--- src/rtl/hamm_frame_acc_if.sv ---
// Handshake bundle for hamm_frame_acc: popcount weight input stream plus frame result output.
// master = the environment (upstream source and downstream sink), slave = the accumulator.
interface hamm_frame_acc_if #(
    parameter int FRAME_LEN = 16
);
    localparam int SUM_W = 6 + $clog2(FRAME_LEN);

    logic             in_valid;
    logic             in_ready;
    logic [31:0]      in_weight;
    logic             out_valid;
    logic             out_ready;
    logic [SUM_W-1:0] out_sum;
    logic [5:0]       out_max;
    logic [5:0]       out_min;
    logic             out_err;

    modport master (
        output in_valid, in_weight, out_ready,
        input  in_ready, out_valid, out_sum, out_max, out_min, out_err
    );

    modport slave (
        input  in_valid, in_weight, out_ready,
        output in_ready, out_valid, out_sum, out_max, out_min, out_err
    );
endinterface

--- src/rtl/hamm_frame_acc.sv ---
// Frame accumulator for popcount weights: sums FRAME_LEN clamped weights and holds one result per frame.
// Define HAMM_FRAME_MINMAX_EN to build the per-frame max/min trackers; otherwise out_max/out_min read 0.
module hamm_frame_acc #(
    parameter int FRAME_LEN = 16
) (
    input logic            clk,
    input logic            rst,
    hamm_frame_acc_if.slave bus
);
    localparam int SUM_W = 6 + $clog2(FRAME_LEN);
    localparam int CNT_W = $clog2(FRAME_LEN) + 1;

    typedef enum logic {ACCUM, HOLD} state_t;

    state_t           state;
    state_t           state_next;
    logic             accept;
    logic             handshake;
    logic             last;
    logic             over;
    logic [5:0]       w;
    logic [CNT_W-1:0] count;
    logic [SUM_W-1:0] sum;
    logic [SUM_W-1:0] sum_next;
    logic [SUM_W-1:0] out_sum_r;
    logic             err;
    logic             out_err_r;
    logic             unused_bits;

    // Upper bus bits come from the wide popcount output and can never matter here.
    assign unused_bits = ^bus.in_weight[31:6];

    assign over     = bus.in_weight[5:0] > 6'd32;
    assign w        = over ? 6'd32 : bus.in_weight[5:0];
    assign last     = count == CNT_W'(FRAME_LEN - 1);
    assign sum_next = sum + SUM_W'(w);

    always_ff @(posedge clk) begin
        if (rst) state <= ACCUM;
        else     state <= state_next;
    end

    always_comb begin
        state_next = state;
        accept     = 1'b0;
        handshake  = 1'b0;
        case (state)
            ACCUM: begin
                accept = bus.in_valid;
                if (accept && last) state_next = HOLD;
            end
            HOLD: begin
                handshake = bus.out_ready;
                if (handshake) state_next = ACCUM;
            end
            default: state_next = ACCUM;
        endcase
    end

    assign bus.in_ready  = (state == ACCUM);
    assign bus.out_valid = (state == HOLD);
    assign bus.out_sum   = out_sum_r;
    assign bus.out_err   = out_err_r;

    // Accumulators clear on the output handshake; out_* capture on the frame's final accept.
    always_ff @(posedge clk) begin
        if (rst) begin
            count     <= '0;
            sum       <= '0;
            err       <= 1'b0;
            out_sum_r <= '0;
            out_err_r <= 1'b0;
        end else if (handshake) begin
            count <= '0;
            sum   <= '0;
            err   <= 1'b0;
        end else if (accept) begin
            count <= count + 1'b1;
            sum   <= sum_next;
            err   <= err | over;
            if (last) begin
                out_sum_r <= sum_next;
                out_err_r <= err | over;
            end
        end
    end

`ifdef HAMM_FRAME_MINMAX_EN
    logic [5:0] max_r;
    logic [5:0] min_r;
    logic [5:0] max_next;
    logic [5:0] min_next;
    logic [5:0] out_max_r;
    logic [5:0] out_min_r;

    assign max_next    = (w > max_r) ? w : max_r;
    assign min_next    = (w < min_r) ? w : min_r;
    assign bus.out_max = out_max_r;
    assign bus.out_min = out_min_r;

    always_ff @(posedge clk) begin
        if (rst) begin
            max_r     <= 6'd0;
            min_r     <= 6'd32;
            out_max_r <= 6'd0;
            out_min_r <= 6'd32;
        end else if (handshake) begin
            max_r <= 6'd0;
            min_r <= 6'd32;
        end else if (accept) begin
            max_r <= max_next;
            min_r <= min_next;
            if (last) begin
                out_max_r <= max_next;
                out_min_r <= min_next;
            end
        end
    end
`else
    assign bus.out_max = 6'd0;
    assign bus.out_min = 6'd0;
`endif
endmodule

--- src/flat_wrapper.sv ---
// flat-port wrapper written by rule: the top's interface ports become plain ports
module hamm_frame_acc_flat 
#(
    parameter int FRAME_LEN = 16
)
  (clk, rst, bus_in_valid, bus_in_weight, bus_out_ready, bus_in_ready, bus_out_valid, bus_out_sum, bus_out_max, bus_out_min, bus_out_err);
  hamm_frame_acc_if #(.FRAME_LEN(FRAME_LEN)) bus_i ();
  input logic clk;
  input logic rst;
  input wire logic [$bits(bus_i.in_valid)-1:0] bus_in_valid;
  input wire logic [$bits(bus_i.in_weight)-1:0] bus_in_weight;
  input wire logic [$bits(bus_i.out_ready)-1:0] bus_out_ready;
  output wire logic [$bits(bus_i.in_ready)-1:0] bus_in_ready;
  output wire logic [$bits(bus_i.out_valid)-1:0] bus_out_valid;
  output wire logic [$bits(bus_i.out_sum)-1:0] bus_out_sum;
  output wire logic [$bits(bus_i.out_max)-1:0] bus_out_max;
  output wire logic [$bits(bus_i.out_min)-1:0] bus_out_min;
  output wire logic [$bits(bus_i.out_err)-1:0] bus_out_err;
  assign bus_i.in_valid = bus_in_valid;
  assign bus_i.in_weight = bus_in_weight;
  assign bus_i.out_ready = bus_out_ready;
  assign bus_in_ready = bus_i.in_ready;
  assign bus_out_valid = bus_i.out_valid;
  assign bus_out_sum = bus_i.out_sum;
  assign bus_out_max = bus_i.out_max;
  assign bus_out_min = bus_i.out_min;
  assign bus_out_err = bus_i.out_err;
  hamm_frame_acc #(.FRAME_LEN(FRAME_LEN)) u_core (.clk(clk), .rst(rst), .bus(bus_i));
endmodule
--- config.mk ---
export PLATFORM = asap7
export DESIGN_NAME = hamm_frame_acc_flat
export DESIGN_NICKNAME = d
export VERILOG_FILES = /design/src/rtl/hamm_frame_acc_if.sv /design/src/rtl/hamm_frame_acc.sv /design/src/flat_wrapper.sv
export SDC_FILE = /design/constraint.sdc
export NUM_CORES = 1
export LEC_CHECK = 0
export ABC_AREA = 1
export BUFFER_PORTS_ARGS = -buffer_cell BUFx2_ASAP7_75t_R
export CORE_ASPECT_RATIO = 1.5
export CORE_MARGIN = 2
export CORE_UTILIZATION = 52
export CORNER = BC
export CTS_CLUSTER_SIZE = 28
export DETAILED_ROUTE_END_ITERATION = 6
export PLACE_DENSITY_LB_ADDON = 0.05
export SETUP_SLACK_MARGIN = 20.0
export SYNTH_ARGS = -nofsm -noshare
export SYNTH_HDL_FRONTEND = slang
export SYNTH_SLANG_ARGS = --single-unit
--- constraint.sdc ---
# times in ps, capacitances in fF
create_clock -name clk -period 240 [get_ports clk]
set_input_delay 48 -clock clk [delete_from_list [all_inputs] [get_ports clk]]
set_output_delay 48 -clock clk [all_outputs]
set_load 2 [all_outputs]
==> impl_metrics.csv, run 1 <==
group,metric,value,unit
drt,dr_total_vias,1579,
timing,rsz0062_at_grt,"no",
layout,regArea,8.16,um^2
floorplanning,num_io_pins,61,
power_and_ir_drop,ir_drop,6.35,mV
worst_setup_path,r2r-start,"u_core.sum[3]$_SDFFE_PP0P_",
layout,drive_above_1_share,30.5,%
yosys,netlist.area_leader.share,32.4,%
drt,drc,0,
placement,hpwl,381,um
floorplanning,die_w,9.68,um
drt,routed_via_density,5.52,
drt,drtPass1Iterations,3,
hold_path,whs_endpoint,"u_core.bus.out_valid$_SDFF_PP0_",
grt,use_m4,1.07,%
power_and_ir_drop,finalPower,344,uW
clock_network,htreeDepth,1,
worst_setup_path,path_cells,"INVx1 > NAND3x2 > NAND2x1 > NOR2x1 > NAND3x1 > AOI21x1 > NAND3x1 > NAND2x1 > AOI21x1",
clock_network,cts_hold_buf,0,
layout,layout.nets,265,
timing,slew_headroom,80.1,%
grt,grt-busiest-layer,"M3",
yosys,ys.warnings.count,1,
layout,multiInputGateArea,13.4,um^2
clock_network,cts_buffer_depth,2,
grt,grt_max_degree,15,
power_and_ir_drop,p_leak,0.0166,uW
drt,totalWireLength,448,um
yosys,yosysUniqueCellTypes,30,
timing,finalSetupViolations,0,
timing,fmax,4990,MHz
yosys,ys_seq_area_share,32.4,%
yosys,yosysMostFrequentCell,"INVx1",
worst_setup_path,arrival,230,ps
worst_setup_path,crit_family,"simple AND/OR/NAND/NOR gates",
yosys,async_flop_share,0,%
floorplanning,die_area,121,um^2
timing,fin_crit_sh,83.4,%
yosys,synthTopCellsByCount,"INVx1 (38), DFFHQNx1 (28), AO21x1 (25)",
power_and_ir_drop,power_density,12300,mW/mm^2
grt,grt_overflow_total,0,
clock_network,post-cts-setup-buffers,0,
worst_setup_path,worstSetupPathType,"reg2reg",
worst_setup_path,crit_fanout,4,
clock_network,path_clk_slew,32,ps
layout,antenna_cells,0,
grt,grt.total_usage,4.77,%
layout,synthToLayoutAreaGrowth,11.2,%
hold_path,min_path_cells,3,
hold_path,hold_class,"in2reg",
worst_setup_path,reg2reg_depth,9,
clock_network,clock-root-buffer,"BUFx2",
yosys,synth_seq_cells,28,
timing,skew,3.17,ps
floorplanning,die_h,12.5,um
yosys,avgSynthCellArea,0.123,um^2
timing,min_period,200,ps
worst_setup_path,critical_path_required,270,ps
yosys,yosys-top-cells-area,"DFFHQNx1 (32%), AOI21x1 (9.3%), AO21x1 (8.7%)",
drt,antenna_left,0,
hold_path,min-delay-start,"bus_out_ready",
timing,hold_viol_final,0,
yosys,syn-cell-area,25.2,um^2
timing,tightest_slew,63.7,ps
grt,grt_pass1_vias,1592,
worst_setup_path,max_stage_delay,53,ps
clock_network,numCtsBuffers,3,
clock_network,cts_tree,"done",
placement,io_buffers,22,
clock_network,cts.sinks,28,
clock_network,clkLatencyLatePin,37,ps
flow_run,max-cap-violations,0,
worst_setup_path,cp_slowest_cell,"DFFHQNx1",
timing,slew_violations,0,
yosys,yosysTopAreaCell,"DFFHQNx1",
worst_setup_path,reg2reg_slack,40,ps
drt,drtIter0Drc,35,
drt,wl_per_cell,1.57,um
timing,setup_tns,0,ps
grt,m3_usage,10.5,%
grt,global_route.usage.m2,9.83,%
clock_network,cts-resized-gates,0,
worst_setup_path,rr_endpoint,"u_core.sum[9]$_SDFFE_PP0P_",
layout,n_fill_cell,272,
floorplanning,start_util,55.4,%
worst_setup_path,start_kind,"flip-flop",
worst_setup_path,cp-end-kind,"flip-flop",
grt,grt_pass1_wl,744,um
worst_setup_path,critical_path_buf_inv_count,1,
floorplanning,core_area,45.5,um^2
outcome,status,"complete, no violations",
yosys,synthCells,205,
yosys,synth_flop_cell,"DFFHQNx1",
floorplanning,rows,30,
layout,final_util,61.5,%
placement,gp_congestion,0.530,
metrics by stage:
stage               instance area, um^2  instances  hold WS (ps)  setup WS (ps)
CTS                                28.0        286          28.7           39.3
floorplan                          25.8        216          44.1           11.3
detailed placement                 27.8        283          45.4           6.76
global route                       28.0        286          27.4           30.3
global placement                   27.8        283          45.4           7.22
finish                             28.0        286          29.5           39.8
per-layer routing:
layer	wire length [um]	vias up	part of all wire (%)
M1	-	664	-
M7	0	-	0
M3	239	56	53
M5	17	0	3.8
M4	27	20	6.0
M6	0	0	0
M2	164	839	37
cells by family (layout without fill, tap and decap cells):
logic type	after synthesis	after routing	synth area share, %
compound gates	67	67	27.4
xor+xnor	9	9	5.85
fa+ha+maj	2	2	1.33
buf+inv	60	70	14.6
flops	28	28	32.4
other cells	1	12	0.174
simple gates	38	38	18.2
power breakdown:
group / switching [uW] / internal, uW
Clock: 49.5 / 17.3
Combinational: 51.8 / 35.4
Sequential: 7.08 / 183
area by class of cell:
class | instances | share of cell area (%)
tie | 12 | 1.88
timing repair buffer | 26 | 6.98
clock buffer | 3 | 0.781
tap | 60 | 6.25
sequential | 28 | 29.2
multi-input combinational | 116 | 47.9
inverter | 41 | 7.08
layout by cell type, fill, tap and decap left out:
cell type	synthesis	final
XOR2x1	1	1
DFFHQNx1	28	28
MAJx2	1	1
OR5x1	1	1
NAND3x2	2	2
NAND2x2	3	4
BUFx3	0	4
NOR3x1	5	5
NAND3x1	2	2
XOR2x2	6	6
OAI21x1	6	6
AND2x2	4	3
INVx1	38	37
FAx1	1	1
AND3x4	1	1
AND3x2	1	1
XNOR2x1	1	1
OA211x2	3	3
AND3x1	2	2
AOI21x1	20	20
INVx2	2	3
XNOR2x2	1	1
OA21x2	13	13
BUFx2	16	25
AND2x4	0	1
TIELOx1	1	12
AO21x1	25	25
NOR2x1	10	10
INVx11	1	1
NAND2x1	7	6
state kept, by name, summed over array words and instances (netlist names):
register and cells:
u_core.count 5, u_core.sum 10, u_core.bus.out_err 1, u_core.bus.out_sum 10, u_core.bus.out_valid 1, u_core.err 1
worst reg2reg max path: cells and delay by family, from the launching register on:
family	cells	stage delay, ps
compound gates	2	27
buf+inv	1	25
flops	1	53
simple gates	6	88
worst max path at each step:
stage / from / endpoint / cells after the start
detailed placement: bus_in_weight[5] / u_core.bus.out_sum[9]$_SDFFE_PP0P_ / 12
floorplan: bus_in_weight[5] / u_core.bus.out_sum[9]$_SDFFE_PP0P_ / 12
finish: u_core.sum[3]$_SDFFE_PP0P_ / u_core.sum[9]$_SDFFE_PP0P_ / 9
CTS: u_core.sum[3]$_SDFFE_PP0P_ / u_core.sum[9]$_SDFFE_PP0P_ / 9
global placement: bus_in_weight[5] / u_core.bus.out_sum[9]$_SDFFE_PP0P_ / 12
global route: u_core.sum[3]$_SDFFE_PP0P_ / u_core.sum[9]$_SDFFE_PP0P_ / 9
(Power assumes the default switching activity.)
==> inputs of run 2 (changes only) <==
==> constraint.sdc (replaced) <==
# times in ps, capacitances in fF
create_clock -name clk -period 196 [get_ports clk]
set_input_delay 39.2 -clock clk [delete_from_list [all_inputs] [get_ports clk]]
set_output_delay 39.2 -clock clk [all_outputs]
set_load 2 [all_outputs]
==> impl_metrics.csv, run 2 (synthesized netlist as in run 1, its figures left out) <==
group,metric,value,unit
outcome,status,"complete, no violations",
grt,grt_max_degree,17,
flow_run,max-cap-violations,0,
drt,top_layer_used,"M5",
timing,tightest_slew,58.3,ps
timing,min_period,189,ps
drt,drc,0,
worst_setup_path,path_cells,"BUFx3 > OAI21x1 > NAND2x1 > NOR2x1 > NAND3x1 > AOI21x1 > NAND3x1 > NAND2x1 > AOI21x1",
clock_network,clock-root-buffer,"BUFx2",
layout,final_cell_mix,"INVx1 (35), DFFHQNx1 (27), AO21x1 (25), BUFx2 (25), BUFx3 (22)",
drt,m2Wirelength,168,um
drt,dr_total_vias,1700,
timing,fmax,5290,MHz
timing,hold_viol_final,0,
timing,rsz0062_at_grt,"yes",
drt,m3_length,252,um
placement,place_inst,298,
clock_network,clkLatencyLatePin,40,ps
hold_path,hold_class,"in2reg",
worst_setup_path,cp-end-kind,"flip-flop",
floorplanning,num_io_pins,61,
layout,layout.nets,286,
clock_network,numCtsBuffers,3,
clock_network,path_clk_slew,38,ps
worst_setup_path,start_kind,"flip-flop",
grt,grt_pass1_vias,1740,
drt,drtIter0Drc,14,
floorplanning,die_w,9.68,um
timing,slew_headroom,81.8,%
floorplanning,die_area,121,um^2
grt,grt_overflow_total,0,
floorplanning,start_util,55.4,%
placement,hpwl,393,um
timing,fin_crit_sh,96.4,%
drt,wl_per_cell,1.53,um
placement,pre_cts_ws,-28.7,ps
power_and_ir_drop,ir_drop,8.47,mV
floorplanning,die_h,12.5,um
layout,final_cells,308,
floorplanning,rows,30,
clock_network,cts_hold_buf,0,
placement,io_buffers,22,
drt,totalWireLength,472,um
clock_network,cts_buffer_depth,2,
grt,grt.total_usage,4.96,%
layout,synthToLayoutAreaGrowth,20.7,%
grt,grt_pass1_wl,776,um
clock_network,cts_tree,"done",
timing,slew_violations,0,
drt,antenna_left,0,
power_and_ir_drop,power_density,14800,mW/mm^2
worst_setup_path,cp_slowest_cell,"DFFHQNx1",
worst_setup_path,critical_path_required,225,ps
clock_network,htreeDepth,1,
worst_setup_path,max_stage_delay,51,ps
power_and_ir_drop,p_leak,0.0192,uW
drt,drtPass1Iterations,3,
worst_setup_path,worstSetupPathType,"reg2reg",
floorplanning,core_area,45.5,um^2
drt,wl_m4,26,um
drt,routed_via_density,5.52,
timing,setup_ws,7.08,ps
layout,final_common_cell,"INVx1",
worst_setup_path,crit_fanout,3,
timing,finalSetupViolations,0,
layout,drive_above_1_share,38.7,%
worst_setup_path,arrival,218,ps
placement,gp_congestion,0.522,
layout,antenna_cells,0,
timing,skew,5.57,ps
clock_network,cts.sinks,28,
## run 2: metal layers
metal | track usage, % | up-vias
M6 | 0 | 0
M4 | 0.757 | 27
M2 | 9.65 | 898
M7 | 0 | -
M3 | 11.1 | 69
M5 | 2.16 | 0
M1 | - | 706
## run 2: power by group
part | switching [uW] | internal (uW) | total (uW)
Sequential | 8.12 | 224 | 233
Combinational | 68.8 | 56.8 | 126
Clock | 68.7 | 24.3 | 93.0
## run 2: worst paths after layout
path                                                         start  slack, ps                            endpoint  cells after the start
worst min-delay path                                 bus_out_ready         17     u_core.bus.out_valid$_SDFF_PP0_                      3
worst max-delay path                    u_core.sum[3]$_SDFFE_PP0P_          7          u_core.sum[9]$_SDFFE_PP0P_                      9
worst max register to register          u_core.sum[3]$_SDFFE_PP0P_          7          u_core.sum[9]$_SDFFE_PP0P_                      9
worst min register to register  u_core.bus.out_sum[4]$_SDFFE_PP0P_         47  u_core.bus.out_sum[4]$_SDFFE_PP0P_                      2
## run 2: repair_timing
| item | CTS | global route |
|---|---|---|
| pin swaps | 9 | 9 |
| gates resized for setup | 3 | 5 |
| setup buffers | 4 | 2 |
| endpoints found under the setup margin | 11 | 16 |
## run 2: critical path: cells and delay by family, from the launching register on
kind | cells | cell delay, ps
and+or+nand+nor | 5 | 70
DFF | 1 | 51
AOI/OAI and AO/OA | 3 | 35
buffers and inverters | 1 | 19
## run 2: layout make-up
type                            instances  area (um^2)
Fill cell                             271         15.1
Multi-Input combinational cell        116         13.6
Sequential cell                        28         8.18
Timing Repair Buffer                   47         3.97
Inverter                               41         2.06
Tap cell                               60         1.75
Tie cell                               12        0.525
Clock buffer                            3        0.219
Clock inverter                          1       0.0729
## run 2: through the flow
stage / total power [uW] / utilization (%) / hold slack [ps] / area, um^2 / TNS [ps]
6_report: 451 / 66.8 / 17.4 / 30.4 / 0
5_1_grt: 461 / 66.8 / 17.0 / 30.4 / -0.288
4_1_cts: 449 / 66.1 / 16.5 / 30.1 / 0
3_5_place_dp: 361 / 64.4 / 45.1 / 29.3 / -215
3_3_place_gp: 359 / 64.4 / 45.1 / 29.3 / -193
2_1_floorplan: 341 / - / 43.9 / 26.0 / -139
